The PDK used here is IHP SG13G2 with a modified .lib file: the timing, capacitance and power values were changed, while the .lef, .gds and wire RC files are unchanged. All results below are for the modified .lib, and differ from what the original PDK gives.

[src/rtl/bkm_csd_stream_driver.sv]
`default_nettype none
// ============================================================================
//  Module   : bkm_csd_stream_driver
//  Purpose  : Operand driver for the BKM datapath. It buffers N_CH packed
//             W-bit two's-complement operands per transaction in a DEPTH-entry
//             FIFO. It converts the FIFO head to W signed digits per channel,
//             either canonical CSD (non-adjacent form) or plain two's-complement
//             digits, selected per transaction. The converted transaction is
//             presented on a registered valid/ready output stream.
//
//  Ports    : clk          rising-edge clock
//             srst         synchronous active-high reset
//             enable       global advance enable; 0 freezes all state
//             in_valid     input transaction valid
//             in_ready     FIFO can accept a transaction this cycle
//             in_mode_csd  1 = CSD digits, 0 = two's-complement digits
//             in_data      channel c at [c*W +: W]
//             out_valid    converted transaction valid
//             out_ready    downstream accepts
//             out_csd      channel c at [c*2W +: 2W]; digit i at [2i+1:2i]
//                          (00 = 0, 01 = +1, 11 = -1)
//             level        FIFO occupancy (output register not included)
//             tx_count     completed output transfers, wraps modulo 2^CW
//
//  Revision : 1.0  initial pipelined release
// ============================================================================
module bkm_csd_stream_driver #(
    parameter int W     = 64,
    parameter int N_CH  = 4,
    parameter int DEPTH = 4,
    parameter int CW    = 32
) (
    input  logic                       clk,
    input  logic                       srst,
    input  logic                       enable,
    input  logic                       in_valid,
    output logic                       in_ready,
    input  logic                       in_mode_csd,
    input  logic [N_CH*W-1:0]          in_data,
    output logic                       out_valid,
    input  logic                       out_ready,
    output logic [N_CH*2*W-1:0]        out_csd,
    output logic [$clog2(DEPTH+1)-1:0] level,
    output logic [CW-1:0]              tx_count
);

    localparam int c_PW = $clog2(DEPTH);
    localparam int c_LW = $clog2(DEPTH+1);
    localparam int c_EW = N_CH*W + 1;           // {mode, data}
    localparam int c_OW = N_CH*2*W;

    localparam logic [c_LW-1:0] c_FULL    = c_LW'(DEPTH);
    localparam logic [c_LW-1:0] c_LVL_ONE = c_LW'(1);
    localparam logic [c_PW-1:0] c_PTR_ONE = c_PW'(1);
    localparam logic [CW-1:0]   c_CNT_ONE = CW'(1);

    // ------------------------------------------------------------------
    // State
    // ------------------------------------------------------------------
    logic [c_EW-1:0] r_mem [DEPTH];
    logic [c_PW-1:0] r_wr_ptr;
    logic [c_PW-1:0] r_rd_ptr;
    logic [c_LW-1:0] r_level;
    logic            r_out_valid;
    logic [c_OW-1:0] r_out_csd;
    logic [CW-1:0]   r_tx_count;

    // ------------------------------------------------------------------
    // Handshake qualifiers. in_ready looks only at registered occupancy,
    // so a full FIFO refuses input even on a cycle where it pops.
    // ------------------------------------------------------------------
    logic w_in_ready;
    logic w_push;
    logic w_load;
    logic w_xfer;

    assign w_in_ready = enable & (r_level != c_FULL);
    assign w_push     = in_valid & w_in_ready;
    assign w_load     = enable & (r_level != '0) & (~r_out_valid | out_ready);
    assign w_xfer     = enable & r_out_valid & out_ready;

    // ------------------------------------------------------------------
    // FIFO head and digit conversion
    // ------------------------------------------------------------------
    logic [c_EW-1:0]   w_head;
    logic              w_head_mode;
    logic [N_CH*W-1:0] w_head_data;
    logic [c_OW-1:0]   w_conv;

    assign w_head      = r_mem[r_rd_ptr];
    assign w_head_mode = w_head[c_EW-1];
    assign w_head_data = w_head[N_CH*W-1:0];

    // CSD uses the carry recoding d_i = x_i + c_i - 2*c_{i+1}, with
    // c_{i+1} = majority(x_i, x_{i+1}, c_i) over the sign-extended operand.
    // A digit is non-zero exactly when x_i ^ c_i; its sign then equals
    // x_{i+1}. Sign extension makes the final carry equal the sign bit, so
    // W digits always represent the signed value exactly.
    generate
        for (genvar c = 0; c < N_CH; c++) begin : g_ch
            logic [W:0]   w_xe;
            logic [W-1:0] w_carry;

            assign w_xe       = {w_head_data[c*W+W-1], w_head_data[c*W +: W]};
            assign w_carry[0] = 1'b0;

            for (genvar i = 0; i < W; i++) begin : g_dig
                logic w_nz;
                logic w_tc_neg;

                if (i < W-1) begin : g_carry
                    assign w_carry[i+1] = (w_xe[i] & w_xe[i+1]) |
                                          (w_xe[i] & w_carry[i]) |
                                          (w_xe[i+1] & w_carry[i]);
                end

                assign w_nz = w_xe[i] ^ w_carry[i];
                // Only the operand MSB carries negative weight.
                assign w_tc_neg = (i == W-1) ? w_xe[i] : 1'b0;

                assign w_conv[c*2*W + 2*i +: 2] = w_head_mode ?
                                                  {w_nz & w_xe[i+1], w_nz} :
                                                  {w_tc_neg, w_xe[i]};
            end
        end
    endgenerate

    // ------------------------------------------------------------------
    // FIFO storage (no reset needed: pointers define validity)
    // ------------------------------------------------------------------
    always_ff @(posedge clk) begin
        if (w_push) begin
            r_mem[r_wr_ptr] <= {in_mode_csd, in_data};
        end
    end

    // ------------------------------------------------------------------
    // Pointers, occupancy, output register and transfer counter
    // ------------------------------------------------------------------
    always_ff @(posedge clk) begin
        if (srst) begin
            r_wr_ptr    <= '0;
            r_rd_ptr    <= '0;
            r_level     <= '0;
            r_out_valid <= 1'b0;
            r_out_csd   <= '0;
            r_tx_count  <= '0;
        end else begin
            if (w_push) begin
                r_wr_ptr <= r_wr_ptr + c_PTR_ONE;
            end
            if (w_load) begin
                r_rd_ptr <= r_rd_ptr + c_PTR_ONE;
            end

            case ({w_push, w_load})
                2'b10:   r_level <= r_level + c_LVL_ONE;
                2'b01:   r_level <= r_level - c_LVL_ONE;
                default: r_level <= r_level;
            endcase

            // A load refills the register in the same edge it is drained.
            if (w_load) begin
                r_out_valid <= 1'b1;
                r_out_csd   <= w_conv;
            end else if (w_xfer) begin
                r_out_valid <= 1'b0;
            end

            if (w_xfer) begin
                r_tx_count <= r_tx_count + c_CNT_ONE;
            end
        end
    end

    // ------------------------------------------------------------------
    // Outputs
    // ------------------------------------------------------------------
    assign in_ready  = w_in_ready;
    assign out_valid = r_out_valid;
    assign out_csd   = r_out_csd;
    assign level     = r_level;
    assign tx_count  = r_tx_count;

endmodule
`default_nettype wire

[config.mk]
export PLATFORM = ihp-sg13g2
export DESIGN_NAME = bkm_csd_stream_driver
export DESIGN_NICKNAME = d
export VERILOG_FILES = /design/src/rtl/bkm_csd_stream_driver.sv
export SDC_FILE = /design/constraint.sdc
export NUM_CORES = 2
export LEC_CHECK = 0
export ABC_AREA = 1
export BUFFER_PORTS_ARGS = -buffer_cell sg13g2_buf_2
export CAP_MARGIN = 40
export CORE_MARGIN = 20
export CORE_UTILIZATION = 40
export CTS_BUF_LIST = sg13g2_buf_4
export CTS_CLUSTER_SIZE = 8
export DETAILED_ROUTE_END_ITERATION = 7
export LIB_FILES = /design/modified/sg13g2_stdcell_typ_1p20V_25C.lib
export SKIP_CTS_REPAIR_TIMING = 1
export SLEW_MARGIN = 10
export SYNTH_ARGS = -nofsm -noshare
export SYNTH_HDL_FRONTEND = slang
export SYNTH_SLANG_ARGS = --single-unit
export TNS_END_PERCENT = 100
[constraint.sdc]
create_clock -name clk -period 4.55 [get_ports clk]
set_input_delay 0.2275 -clock clk [delete_from_list [all_inputs] [get_ports clk]]
set_output_delay 0.2275 -clock clk [all_outputs]
set_load 0.01 [all_outputs]
[ihp-sg13g2_excerpts/config.mk]
# Some lines of ihp-sg13g2/config.mk
# The design's config.mk overrides what is set with ?=.
export DONT_USE_CELLS += \
sg13g2_lgcp_1 \
sg13g2_sighold \
sg13g2_slgcp_1 \
sg13g2_dfrbp_2
export CORE_MARGIN ?= 17.5
export PLACE_DENSITY ?= 0.65
export MIN_ROUTING_LAYER    ?= Metal2
export MAX_ROUTING_LAYER    ?= Metal5
[ihp-sg13g2_excerpts/tech.lef]
# Some lines of ihp-sg13g2/lef/sg13g2_tech.lef
LAYER Metal2
  TYPE ROUTING ;
  DIRECTION VERTICAL ;
  PITCH 0.48 ;
  WIDTH 0.20 ;
END Metal2
LAYER Metal3
  TYPE ROUTING ;
  DIRECTION HORIZONTAL ;
  PITCH 0.42 ;
  WIDTH 0.20 ;
END Metal3
LAYER Metal4
  TYPE ROUTING ;
  DIRECTION VERTICAL ;
  PITCH 0.48 ;
  WIDTH 0.20 ;
END Metal4
LAYER Metal5
  TYPE ROUTING ;
  DIRECTION HORIZONTAL ;
  PITCH 0.42 ;
  WIDTH 0.20 ;
END Metal5
# Some lines of ihp-sg13g2/lef/sg13g2_stdcell.lef
SITE CoreSite
  CLASS CORE ;
  SIZE 0.48 BY 3.78 ;
END CoreSite
[ihp-sg13g2_excerpts/setRC.tcl]
# Some lines of ihp-sg13g2/setRC.tcl
# kohm/um and pF/um, for estimates until the routed wires are extracted.
set_layer_rc -layer Metal2 -resistance 2.53519E-03 -capacitance 1.69121E-04
set_layer_rc -layer Metal3 -resistance 1.54329E-03 -capacitance 1.82832E-04
set_layer_rc -layer Metal4 -resistance 6.31424E-04 -capacitance 1.66454E-04
set_layer_rc -layer Metal5 -resistance 6.84051E-04 -capacitance 8.57431E-05
set_wire_rc -signal -resistance 2.07259E-03 -capacitance 1.73072E-04
set_wire_rc -clock -resistance 2.48603E-03 -capacitance 1.44812E-04
[ihp-sg13g2_excerpts/modified/cells.lib]
/* modified .lib (not the original values) */
/* Excerpt of the modified library that the flow read. Cells: for some kinds of gate, the type with
   the most total area after synthesis. It also covers part of the worst setup path after layout.
   Delay tables are given for some arcs of that path, cut to the rows and columns near its slews and
   loads. The other tables are samples, cut to their first index points. Other cells, attributes and
   tables are omitted. */
/* /design/modified/sg13g2_stdcell_typ_1p20V_25C.lib (modified) */
library (sg13g2_stdcell_typ_1p20V_25C) {
  delay_model : table_lookup;
  capacitive_load_unit (1,pf);
  leakage_power_unit : "1pW";
  time_unit : "1ns";
  voltage_unit : "1V";
  input_threshold_pct_fall : 50;
  input_threshold_pct_rise : 50;
  nom_voltage : 1.2;
  output_threshold_pct_fall : 50;
  output_threshold_pct_rise : 50;
  slew_lower_threshold_pct_fall : 20;
  slew_lower_threshold_pct_rise : 20;
  slew_upper_threshold_pct_fall : 80;
  slew_upper_threshold_pct_rise : 80;
  power_lut_template (POWER_7x7ds1) {
    variable_1 : input_transition_time;
    variable_2 : total_output_net_capacitance;
  }
  lu_table_template (TIMING_DELAY_7x7ds1) {
    variable_1 : input_net_transition;
    variable_2 : total_output_net_capacitance;
  }
  power_lut_template (passive_POWER_7x1ds1) {
    variable_1 : input_transition_time;
  }
  cell (sg13g2_a21oi_1) {
    area : 9.072;
    cell_leakage_power : 68.6862;
    pin (Y) {
      direction : "output";
      function : "!((A1*A2)+B1)";
      internal_power () {
        related_pin : "B1";
        rise_power (POWER_7x7ds1) {
          index_1 ("0.0186, 0.0966, 0.174");
          index_2 ("0.001, 0.0234");
          values ( \
            "0.00211659, 0.00253889", \
            "0.00206049, 0.00230401", \
            "0.00220583, 0.00223176" \
          );
        }
      }
    }
    pin (A1) {
      direction : "input";
      capacitance : 0.00440032;
      rise_capacitance : 0.00435944;
      fall_capacitance : 0.0044412;
    }
    pin (A2) {
      direction : "input";
      capacitance : 0.00445226;
      rise_capacitance : 0.0045199;
      fall_capacitance : 0.00438461;
    }
    pin (B1) {
      direction : "input";
      capacitance : 0.0042023;
      rise_capacitance : 0.00430525;
      fall_capacitance : 0.00409937;
    }
  }
  cell (sg13g2_a21oi_2) {
    area : 14.5152;
    pin (Y) {
      direction : "output";
      function : "!((A1*A2)+B1)";
      timing () {
        related_pin : "A1";
        timing_sense : negative_unate;
        timing_type : combinational;
        cell_fall (TIMING_DELAY_7x7ds1) {
          index_1 ("0.0966, 0.174, 0.3294");
          index_2 ("0.001, 0.0468");
          values ( \
            "0.0401461, 0.110666", \
            "0.0508191, 0.133868", \
            "0.0654872, 0.170646" \
          );
        }
      }
    }
    pin (A1) {
      direction : "input";
      capacitance : 0.00848704;
      rise_capacitance : 0.00840684;
      fall_capacitance : 0.00856722;
    }
    pin (A2) {
      direction : "input";
      capacitance : 0.00887721;
      rise_capacitance : 0.00901019;
      fall_capacitance : 0.00874423;
    }
    pin (B1) {
      direction : "input";
      capacitance : 0.00823456;
      rise_capacitance : 0.00844121;
      fall_capacitance : 0.0080279;
    }
  }
  cell (sg13g2_and2_1) {
    area : 9.072;
    cell_leakage_power : 126.601;
    pin (X) {
      direction : "output";
      function : "(A*B)";
      timing () {
        related_pin : "A";
        timing_sense : positive_unate;
        timing_type : combinational;
        cell_rise (TIMING_DELAY_7x7ds1) {
          index_1 ("0.0186, 0.0966");
          index_2 ("0.001, 0.0234, 0.039");
          values ( \
            "0.0377896, 0.0769967, 0.101907", \
            "0.0561377, 0.0958996, 0.120767" \
          );
        }
      }
    }
    pin (A) {
      direction : "input";
      capacitance : 0.00383927;
      rise_capacitance : 0.003842;
      fall_capacitance : 0.00383652;
    }
    pin (B) {
      direction : "input";
      capacitance : 0.00382954;
      rise_capacitance : 0.00391014;
      fall_capacitance : 0.00374894;
    }
  }
  cell (sg13g2_buf_1) {
    area : 7.2576;
    cell_leakage_power : 67.2934;
    pin (X) {
      direction : "output";
      function : "A";
    }
    pin (A) {
      direction : "input";
      capacitance : 0.00282924;
      rise_capacitance : 0.00286591;
      fall_capacitance : 0.00279256;
    }
  }
  cell (sg13g2_buf_8) {
    area : 23.5872;
    pin (X) {
      direction : "output";
      function : "A";
      timing () {
        related_pin : "A";
        timing_sense : positive_unate;
        timing_type : combinational;
        cell_rise (TIMING_DELAY_7x7ds1) {
          index_1 ("0.0966, 0.174, 0.3294");
          index_2 ("0.001, 0.1872");
          values ( \
            "0.0824371, 0.147572", \
            "0.104083, 0.170945", \
            "0.135383, 0.206173" \
          );
        }
      }
    }
    pin (A) {
      direction : "input";
      capacitance : 0.0107072;
      rise_capacitance : 0.0108861;
      fall_capacitance : 0.0105284;
    }
  }
  cell (sg13g2_dfrbpq_1) {
    area : 48.9888;
    cell_leakage_power : 602.409;
    pin (Q) {
      direction : "output";
      function : "IQ";
    }
    pin (CLK) {
      direction : "input";
      capacitance : 0.00390525;
      rise_capacitance : 0.00418678;
      fall_capacitance : 0.00357679;
      internal_power () {
        rise_power (passive_POWER_7x1ds1) {
          index_1 ("0.0186, 0.0966, 0.174");
          values ( \
            "0.00950025, 0.00916803, 0.00919073" \
          );
        }
      }
    }
    pin (D) {
      direction : "input";
      capacitance : 0.00200166;
      rise_capacitance : 0.00198744;
      fall_capacitance : 0.00201591;
    }
    pin (RESET_B) {
      direction : "input";
      capacitance : 0.00717219;
      rise_capacitance : 0.00718619;
      fall_capacitance : 0.00716052;
    }
    ff (IQ,IQN) {
      clear : "RESET_B'";
      clocked_on : "CLK";
      next_state : "D";
    }
  }
  cell (sg13g2_dfrbpq_2) {
    area : 50.8032;
    pin (Q) {
      direction : "output";
      function : "IQ";
      timing () {
        related_pin : "CLK";
        timing_sense : non_unate;
        timing_type : rising_edge;
        cell_rise (TIMING_DELAY_7x7ds1) {
          index_1 ("0.0186, 0.0966");
          index_2 ("0.078, 0.1296");
          values ( \
            "0.223415, 0.279985", \
            "0.253046, 0.30969" \
          );
        }
      }
    }
    pin (CLK) {
      direction : "input";
      capacitance : 0.00391847;
      rise_capacitance : 0.00420049;
      fall_capacitance : 0.00358945;
    }
    pin (D) {
      direction : "input";
      capacitance : 0.00200682;
      rise_capacitance : 0.0019928;
      fall_capacitance : 0.00202087;
    }
    pin (RESET_B) {
      direction : "input";
      capacitance : 0.00723432;
      rise_capacitance : 0.00724892;
      fall_capacitance : 0.00722215;
    }
    ff (IQ,IQN) {
      clear : "RESET_B'";
      clocked_on : "CLK";
      next_state : "D";
    }
  }
  cell (sg13g2_inv_1) {
    area : 5.4432;
    cell_leakage_power : 55.4428;
    pin (Y) {
      direction : "output";
      function : "!(A)";
      timing () {
        related_pin : "A";
        timing_sense : negative_unate;
        timing_type : combinational;
        cell_rise (TIMING_DELAY_7x7ds1) {
          index_1 ("0.0186, 0.0966");
          index_2 ("0.001, 0.0234");
          values ( \
            "0.0135727, 0.056032", \
            "0.02629, 0.0840701" \
          );
        }
      }
    }
    pin (A) {
      direction : "input";
      capacitance : 0.00384238;
      rise_capacitance : 0.00391173;
      fall_capacitance : 0.00377305;
    }
  }
  cell (sg13g2_nand2_1) {
    area : 7.2576;
    cell_leakage_power : 69.0588;
    pin (Y) {
      direction : "output";
      function : "!(A*B)";
      timing () {
        related_pin : "A";
        timing_sense : negative_unate;
        timing_type : combinational;
        cell_rise (TIMING_DELAY_7x7ds1) {
          index_1 ("0.0186, 0.0966");
          index_2 ("0.001, 0.0234, 0.039");
          values ( \
            "0.0181744, 0.0694882, 0.104077", \
            "0.0349645, 0.10361, 0.139433" \
          );
        }
      }
    }
    pin (A) {
      direction : "input";
      capacitance : 0.00305909;
      rise_capacitance : 0.0031033;
      fall_capacitance : 0.00301487;
    }
    pin (B) {
      direction : "input";
      capacitance : 0.00315681;
      rise_capacitance : 0.00328179;
      fall_capacitance : 0.00303181;
    }
  }
  cell (sg13g2_nor2_1) {
    area : 7.2576;
    cell_leakage_power : 76.2896;
    pin (Y) {
      direction : "output";
      function : "!(A+B)";
      internal_power () {
        related_pin : "B";
        rise_power (POWER_7x7ds1) {
          index_1 ("0.0186, 0.0966, 0.174");
          index_2 ("0.001, 0.0234, 0.039");
          values ( \
            "0.00143851, 0.00170757, 0.00170918", \
            "0.00138479, 0.00154445, 0.00156732", \
            "0.00148402, 0.00153021, 0.00154247" \
          );
        }
      }
    }
    pin (A) {
      direction : "input";
      capacitance : 0.00407451;
      rise_capacitance : 0.00403632;
      fall_capacitance : 0.0041127;
    }
    pin (B) {
      direction : "input";
      capacitance : 0.00391154;
      rise_capacitance : 0.00401031;
      fall_capacitance : 0.00381276;
    }
  }
  cell (sg13g2_nor2_2) {
    area : 10.8864;
    pin (Y) {
      direction : "output";
      function : "!(A+B)";
      timing () {
        related_pin : "A";
        timing_sense : negative_unate;
        timing_type : combinational;
        cell_rise (TIMING_DELAY_7x7ds1) {
          index_1 ("0.0186, 0.0966");
          index_2 ("0.001, 0.0234");
          values ( \
            "0.0228489, 0.0615977", \
            "0.0363823, 0.0794008" \
          );
        }
      }
    }
    pin (A) {
      direction : "input";
      capacitance : 0.00777645;
      rise_capacitance : 0.00771518;
      fall_capacitance : 0.00783771;
    }
    pin (B) {
      direction : "input";
      capacitance : 0.00750979;
      rise_capacitance : 0.0077065;
      fall_capacitance : 0.00731306;
    }
  }
  cell (sg13g2_nor2b_2) {
    area : 12.7008;
    pin (Y) {
      direction : "output";
      function : "!(A+!B_N)";
      timing () {
        related_pin : "A";
        timing_sense : negative_unate;
        timing_type : combinational;
        cell_rise (TIMING_DELAY_7x7ds1) {
          index_1 ("0.0186, 0.0966");
          index_2 ("0.001, 0.0468, 0.078");
          values ( \
            "0.0178187, 0.0968124, 0.149113", \
            "0.0297571, 0.117301, 0.169683" \
          );
        }
      }
    }
    pin (A) {
      direction : "input";
      capacitance : 0.00760001;
      rise_capacitance : 0.00780949;
      fall_capacitance : 0.00739054;
    }
    pin (B_N) {
      direction : "input";
      capacitance : 0.00359183;
      rise_capacitance : 0.00365153;
      fall_capacitance : 0.00353213;
    }
  }
  cell (sg13g2_o21ai_1) {
    area : 9.072;
    cell_leakage_power : 100.046;
    pin (Y) {
      direction : "output";
      function : "!((A1+A2)*B1)";
      timing () {
        related_pin : "A1";
        timing_sense : negative_unate;
        timing_type : combinational;
        cell_rise (TIMING_DELAY_7x7ds1) {
          index_1 ("0.0186, 0.0966, 0.174");
          index_2 ("0.001, 0.0234, 0.039");
          values ( \
            "0.0414417, 0.138649, 0.20521", \
            "0.0591159, 0.15874, 0.225477", \
            "0.0706081, 0.175934, 0.242915" \
          );
        }
      }
    }
    pin (A1) {
      direction : "input";
      capacitance : 0.00394471;
      rise_capacitance : 0.00405309;
      fall_capacitance : 0.00383634;
    }
    pin (A2) {
      direction : "input";
      capacitance : 0.0039085;
      rise_capacitance : 0.00412722;
      fall_capacitance : 0.00368978;
    }
    pin (B1) {
      direction : "input";
      capacitance : 0.00375527;
      rise_capacitance : 0.00386056;
      fall_capacitance : 0.00364998;
    }
  }
  cell (sg13g2_or2_2) {
    area : 10.8864;
    cell_leakage_power : 131.133;
    pin (X) {
      direction : "output";
      function : "(A+B)";
      timing () {
        related_pin : "A";
        timing_sense : positive_unate;
        timing_type : combinational;
        cell_rise (TIMING_DELAY_7x7ds1) {
          index_1 ("0.0186, 0.0966, 0.174");
          index_2 ("0.001, 0.0468");
          values ( \
            "0.0679089, 0.140951", \
            "0.110284, 0.18411", \
            "0.139232, 0.215243" \
          );
        }
      }
    }
    pin (A) {
      direction : "input";
      capacitance : 0.00351221;
      rise_capacitance : 0.00349545;
      fall_capacitance : 0.00352898;
    }
    pin (B) {
      direction : "input";
      capacitance : 0.00326559;
      rise_capacitance : 0.00334052;
      fall_capacitance : 0.00319064;
    }
  }
  cell (sg13g2_tiehi) {
    area : 7.2576;
    cell_leakage_power : 40.0656;
    pin (L_HI) {
      direction : "output";
      function : "1";
    }
  }
  cell (sg13g2_xnor2_1) {
    area : 14.5152;
    cell_leakage_power : 188.924;
    pin (Y) {
      direction : "output";
      function : "!(A^B)";
      timing () {
        related_pin : "A";
        timing_sense : non_unate;
        timing_type : combinational;
        cell_rise (TIMING_DELAY_7x7ds1) {
          index_1 ("0.0186, 0.0966");
          index_2 ("0.001, 0.0234");
          values ( \
            "0.0304618, 0.104392", \
            "0.0458852, 0.122406" \
          );
        }
      }
    }
    pin (A) {
      direction : "input";
      capacitance : 0.00663371;
      rise_capacitance : 0.00667288;
      fall_capacitance : 0.00659455;
    }
    pin (B) {
      direction : "input";
      capacitance : 0.00600421;
      rise_capacitance : 0.00602934;
      fall_capacitance : 0.00597907;
    }
  }
}
The following results are with the modified .lib, not the original.
# Use of the excerpt's cells after synthesis

Cells by type:

| library cell                  | count | total area (um2) |
|---|---|---|
| dfrbpq_1                      | 1,582 | 77,500.3 |
| a21oi_1                       | 1,622 | 14,714.8 |
| nor2_1                        | 1,632 | 11,844.4 |
| o21ai_1                       | 881   | 7,992.4 |
| inv_1                         | 899   | 4,893.4 |
| nand2_1                       | 561   | 4,071.5 |
| nor2_2                        | 278   | 3,026.4 |
| buf_1                         | 381   | 2,765.1 |
| buf_8                         | 99    | 2,335.1 |
| nor2b_2                       | 96    | 1,219.3 |
| a21oi_2                       | 52    | 754.8 |
| and2_1                        | 14    | 127.0 |
| or2_2                         | 6     | 65.3 |
| xnor2_1                       | 2     | 29.0 |
| tiehi                         | 1     | 7.3 |
| types not in the excerpt (27) | 1,134 | 13,890.5 |
| all cells                     | 9,240 | 145,236.7 |

# Worst setup path after layout, arc by arc

Extracted parasitics: loads include the wires, and delays are computed at the effective capacitance, not at the whole load.

Path kind: register to register
Clock arrival at the launching flip-flop: 0.7048 ns

Arc by arc:

| library cell    | pins     | edge in and out | wire delay to the input (ns) | input slew (ns) | load capacitance (pF) | cell delay (ns) | arrival at the output (ns) |
|---|---|---|---|---|---|---|---|
| dfrbpq_2        | CLK to Q | rise to rise    | 0.0000                       | 0.0425          | 0.0815                | 0.2354          | 0.9402 |
| buf_8           | A to X   | rise to rise    | 0.0009                       | 0.1351          | 0.0500                | 0.1099          | 1.0511 |
| buf_1           | A to X   | rise to rise    | 0.0018                       | 0.0365          | 0.0059                | 0.0631          | 1.1160 |
| buf_2           | A to X   | rise to rise    | 0.0001                       | 0.0296          | 0.0504                | 0.1199          | 1.2360 |
| buf_1           | A to X   | rise to rise    | 0.0008                       | 0.0963          | 0.0269                | 0.1397          | 1.3764 |
| a21oi_2         | A1 to Y  | rise to fall    | 0.0002                       | 0.1020          | 0.0080                | 0.0518          | 1.4284 |
| nand2_1         | A to Y   | fall to rise    | 0.0001                       | 0.0349          | 0.0083                | 0.0396          | 1.4681 |
| nand2_2         | A to Y   | rise to fall    | 0.0001                       | 0.0406          | 0.0257                | 0.0727          | 1.5409 |
| nor2_2          | B to Y   | fall to rise    | 0.0003                       | 0.0705          | 0.0197                | 0.0631          | 1.6042 |
| nor2b_2         | A to Y   | rise to fall    | 0.0002                       | 0.0592          | 0.0088                | 0.0244          | 1.6288 |
| nor2_2          | B to Y   | fall to rise    | 0.0001                       | 0.0180          | 0.0255                | 0.0609          | 1.6899 |
| nor2b_1         | A to Y   | rise to fall    | 0.0003                       | 0.0688          | 0.0248                | 0.0617          | 1.7518 |
| [50 not listed] | --       | --              | --                           | --              | --                    | --              | -- |
| nor2_2          | B to Y   | rise to fall    | 0.0002                       | 0.0572          | 0.0152                | 0.0307          | 4.3050 |
| nor2b_2         | A to Y   | fall to rise    | 0.0002                       | 0.0349          | 0.0238                | 0.0603          | 4.3655 |
| nor2_2          | B to Y   | rise to fall    | 0.0003                       | 0.0659          | 0.0123                | 0.0298          | 4.3957 |
| nor2_2          | B to Y   | fall to rise    | 0.0001                       | 0.0344          | 0.0228                | 0.0602          | 4.4560 |
| nor2b_1         | A to Y   | rise to fall    | 0.0004                       | 0.0635          | 0.0079                | 0.0315          | 4.4878 |
| nor2_2          | B to Y   | fall to rise    | 0.0000                       | 0.0224          | 0.0347                | 0.0773          | 4.5652 |
| nor2_2          | B to Y   | rise to fall    | 0.0008                       | 0.0908          | 0.0140                | 0.0374          | 4.6033 |
| nor3_2          | C to Y   | fall to rise    | 0.0001                       | 0.0348          | 0.0221                | 0.0853          | 4.6887 |
| nor2_1          | B to Y   | rise to fall    | 0.0002                       | 0.1014          | 0.0106                | 0.0447          | 4.7336 |
| nor2_2          | A to Y   | fall to rise    | 0.0002                       | 0.0324          | 0.0094                | 0.0401          | 4.7738 |
| a21oi_2         | B1 to Y  | rise to fall    | 0.0001                       | 0.0346          | 0.0081                | 0.0209          | 4.7948 |
| nor2_2          | B to Y   | fall to rise    | 0.0000                       | 0.0422          | 0.0067                | 0.0322          | 4.8271 |

Arrival time: 4.8272 ns
Data required time: 5.1660 ns
Setup slack: 0.3388 ns

The following results are with the modified .lib, not the original.
==> key figures <==
Synthesis
  • Yosys cell types: 42
  • Multiplexer share of the synthesized area: 0%
  • Simple-gate share of the synthesized area: 17.5%
  • Synth warn: 1
  • Largest family of logic cells by synthesized area: compound AO/OA/AOI/OAI gates
  • Post-synthesis sequential element count: 1582
  • Register area share after synthesis: 53.4%
  • Syn Area/Cell: 15.7 sq um
  • Ys flop type: dfrbpq_1
  • Xor/xnor share of the synthesized area: 0.0400%
  • Cell Area, Synth: 145000 sq um
  • Synth Instances: 9240
  • Post-synthesis compound-gate area fraction: 19.7%

Finish
  • Fin nets: 13142
  • Fin cells: 13054
  • Commonest non-fill, non-tap cells in the layout: nor2_1 (1628), a21oi_1 (1621), tiehi (1582)
  • Share of layout cells above drive strength 1: 14.3%
  • ANT cells: 0
  • Most common cell after layout, fill and taps aside: nor2_1
  • FILL cells: 21268
  • Area added between synthesis and finish: 23.0%
  • Fin util: 49.7%

Clocking
  • # clock sinks: 1582
  • Clk slew on worst S/H paths: 50 ps
  • Htree depth: 6
  • Clk buf depth: 4
  • Skew-Pair Late Insertion Delay: 720 ps
  • Clock Root Buffer: buf_4
  • CTS tree: built
  • CTS Buf Count: 358

Drt
  • Final wirelength: 389000 um
  • Routed Antenna Nets: 0
  • Iter 0 DRT Violations: 4391
  • Residual DRC: 0
  • Pre-antenna DRT Iters: 5
  • Via density: 5.73
  • Via count: 74756
  • DR WL/cell: 29.8 um

Worst setup path
  • R2r setup slk: 340 ps
  • CP Class: flip-flop to flip-flop
  • Worst path required time: 5170 ps
  • Cell at the slowest stage of the critical path: dfrbpq_2
  • Worst path max stage delay: 240 ps
  • Critical path data arrival time: 4830 ps
  • Crit Path Max Fanout: 8
  • CP startpoint kind: flip-flop
  • CP Capture Type: flip-flop
  • Crit-path most repeated cell: nor2_2

STA
  • Final Hold Fails: 0
  • Max-fanout violation count: 1
  • Period utilization: 92.6%
  • Clock Skews: 78.2 ps
  • Max Freq: 237 MHz
  • Setup ws final: 339 ps
  • Max Slew Vio Count: 0
  • Normalized max-slew margin: 61.9%
  • Setup Viol. Count Final: 0
  • Fin crit period: 4210 ps
  • Final setup TNS: 0 ps
  • Actual slew at the worst max-slew pin: 955 ps

Global routing
  • Routing usage on Metal2: 26.9%
  • Gr busiest metal: Metal2
  • Global-route wire length before repair: 556000 um
  • All-Layer GR Usage: 11.5%
  • GR Util Metal4: 0.292%
  • Metal3 Track Usage GR: 19.6%
  • Overflow after GRT: 0
  • Initial antenna violation count: 11
  • Maximum number of pins on one net before global-route repair: 17
  • Number of global-route vias before repair: 71990

Floorplan
  • Starting Density: 40.4%
  • N_taps: 0
  • Core ar.: 360000 sq um
  • Ports: 811
  • Die ar.: 413000 sq um
  • Die width: 643 um
  • Num rows: 158
  • Die Y: 643 um

Placed design
  • Port bufs: 810
  • Placed insts: 11964
  • GP Congestion: 0.600
  • Pre-CTS setup slack: 102 ps
  • DP HPWL: 316000 um

Power and ir drop
  • Worst vdd ir: 7750 uV
  • Power Density: 281 nW/um^2
  • Sw Ratio: 41.5%
  • Part of the power in the clock network: 14.7%
  • Pwr Total: 50.2 mW
  • Comb pwr share: 38.8%
  • P_int: 29.4 mW
  • Flop pwr share: 46.5%
  • Leak Pwr: 8790 nW
  • Psw: 20.9 mW

Run status
  • Failing checks: fanout limit
  • Status: finished with violations

Run
  • Max-cap violation count: 0

Hold path
  • HP Class: primary input to flip-flop
[per-stage QoR]
step                      cell area [sq um]  hold WS [ps]
after floorplan                      157000           206
after global placement               163000           212
after detailed placement             163000           216
after CTS                            170000          -467
after global routing                 179000         0.244
final                                179000           138
[Yosys cell counts, types with 2 or more instances]
| library cell | count | area, sq um |
|---|---|---|
| buf_8 | 99 | 2340 |
| nor4_1 | 8 | 87.1 |
| a21oi_1 | 1622 | 14700 |
| o21ai_1 | 881 | 7990 |
| a21oi_2 | 52 | 755 |
| xnor2_1 | 2 | 29.0 |
| a221oi_1 | 104 | 1510 |
| nor2_2 | 278 | 3030 |
| dlygate4sd2_1 | 3 | 43.5 |
| and2_1 | 14 | 127 |
| xor2_1 | 2 | 29.0 |
| buf_1 | 381 | 2770 |
| nor3_2 | 36 | 588 |
| nor2_1 | 1632 | 11800 |
| nand3_1 | 26 | 236 |
| a21o_1 | 73 | 927 |
| buf_2 | 57 | 517 |
| a22oi_1 | 255 | 2770 |
| inv_2 | 24 | 174 |
| nor2b_2 | 96 | 1220 |
| and3_1 | 5 | 63.5 |
| buf_16 | 44 | 2000 |
| dfrbpq_1 | 1582 | 77500 |
| inv_1 | 899 | 4890 |
| or3_2 | 2 | 29.0 |
| nor3_1 | 233 | 2110 |
| inv_4 | 2 | 21.8 |
| or2_2 | 6 | 65.3 |
| buf_4 | 54 | 784 |
| nand2b_1 | 15 | 136 |
| nand2_2 | 27 | 294 |
| nor2b_1 | 149 | 1350 |
| nand3b_1 | 8 | 102 |
| nand2_1 | 561 | 4070 |
[critical path: cells and delay by family, from the launching register on]
kind	cells	cell delay, ps
AND/OR/NAND/NOR	60	3020
buffers and inverters	7	500
AO/OA/AOI/OAI	6	340
flip-flops	1	240
[power groups by stage]
stage | registers, mW | clock network (mW) | logic [mW]
after floorplan | 23.1 | 0 | 13.6
after global placement | 23.5 | 0 | 18.5
after detailed placement | 23.5 | 0 | 18.8
after CTS | 23.4 | 7.36 | 18.9
after global routing | 23.6 | 7.99 | 21.4
final | 23.4 | 7.40 | 19.5
[layer usage]
layer / up-vias / part of all wire [%] / wire length [um]
Metal4: 26 / 4.1 / 16000
Metal5: - / 0.049 / 192
Metal2: 34807 / 50 / 194000
Metal3: 2159 / 46 / 179000
Metal1: 37764 / - / -
[state kept, by name (all words and copies together), names as in the netlist, named ones only]
signal,flops
r_mem,1028
out_csd,512
tx_count,32
level,3
r_rd_ptr,2
r_wr_ptr,2
out_valid,1
[logic make-up (layout without fill, tap and decap cells)]
kind of cell | after synthesis | after routing
buffers and inverters | 1565 | 3798
DFF | 1582 | 1582
AOI/OAI and AO/OA | 2988 | 2988
and+or+nand+nor | 3100 | 3100
xor gates and xnor gates | 4 | 4
other | 1 | 1582
[layout make-up]
type | instances | area [sq um] | area share, %
inverter | 927 | 5140 | 2.88
multi-input combinational | 6092 | 54200 | 30.3
tie | 1582 | 11500 | 6.43
clock buffer | 401 | 5820 | 3.26
sequential | 1582 | 77500 | 43.4
timing repair buffer | 2337 | 23700 | 13.3
clock inverter | 133 | 787 | 0.441
[final timing paths]
kind           startpoint       endpoint  depth (start not counted)
max             flip-flop   out_csd[509]                         73
min          in_data[120]  r_mem[2][120]                          4
max reg2reg     flip-flop   out_csd[509]                         73
min reg2reg  tx_count[31]   tx_count[31]                          1
Power figures use the tool's default switching activity.
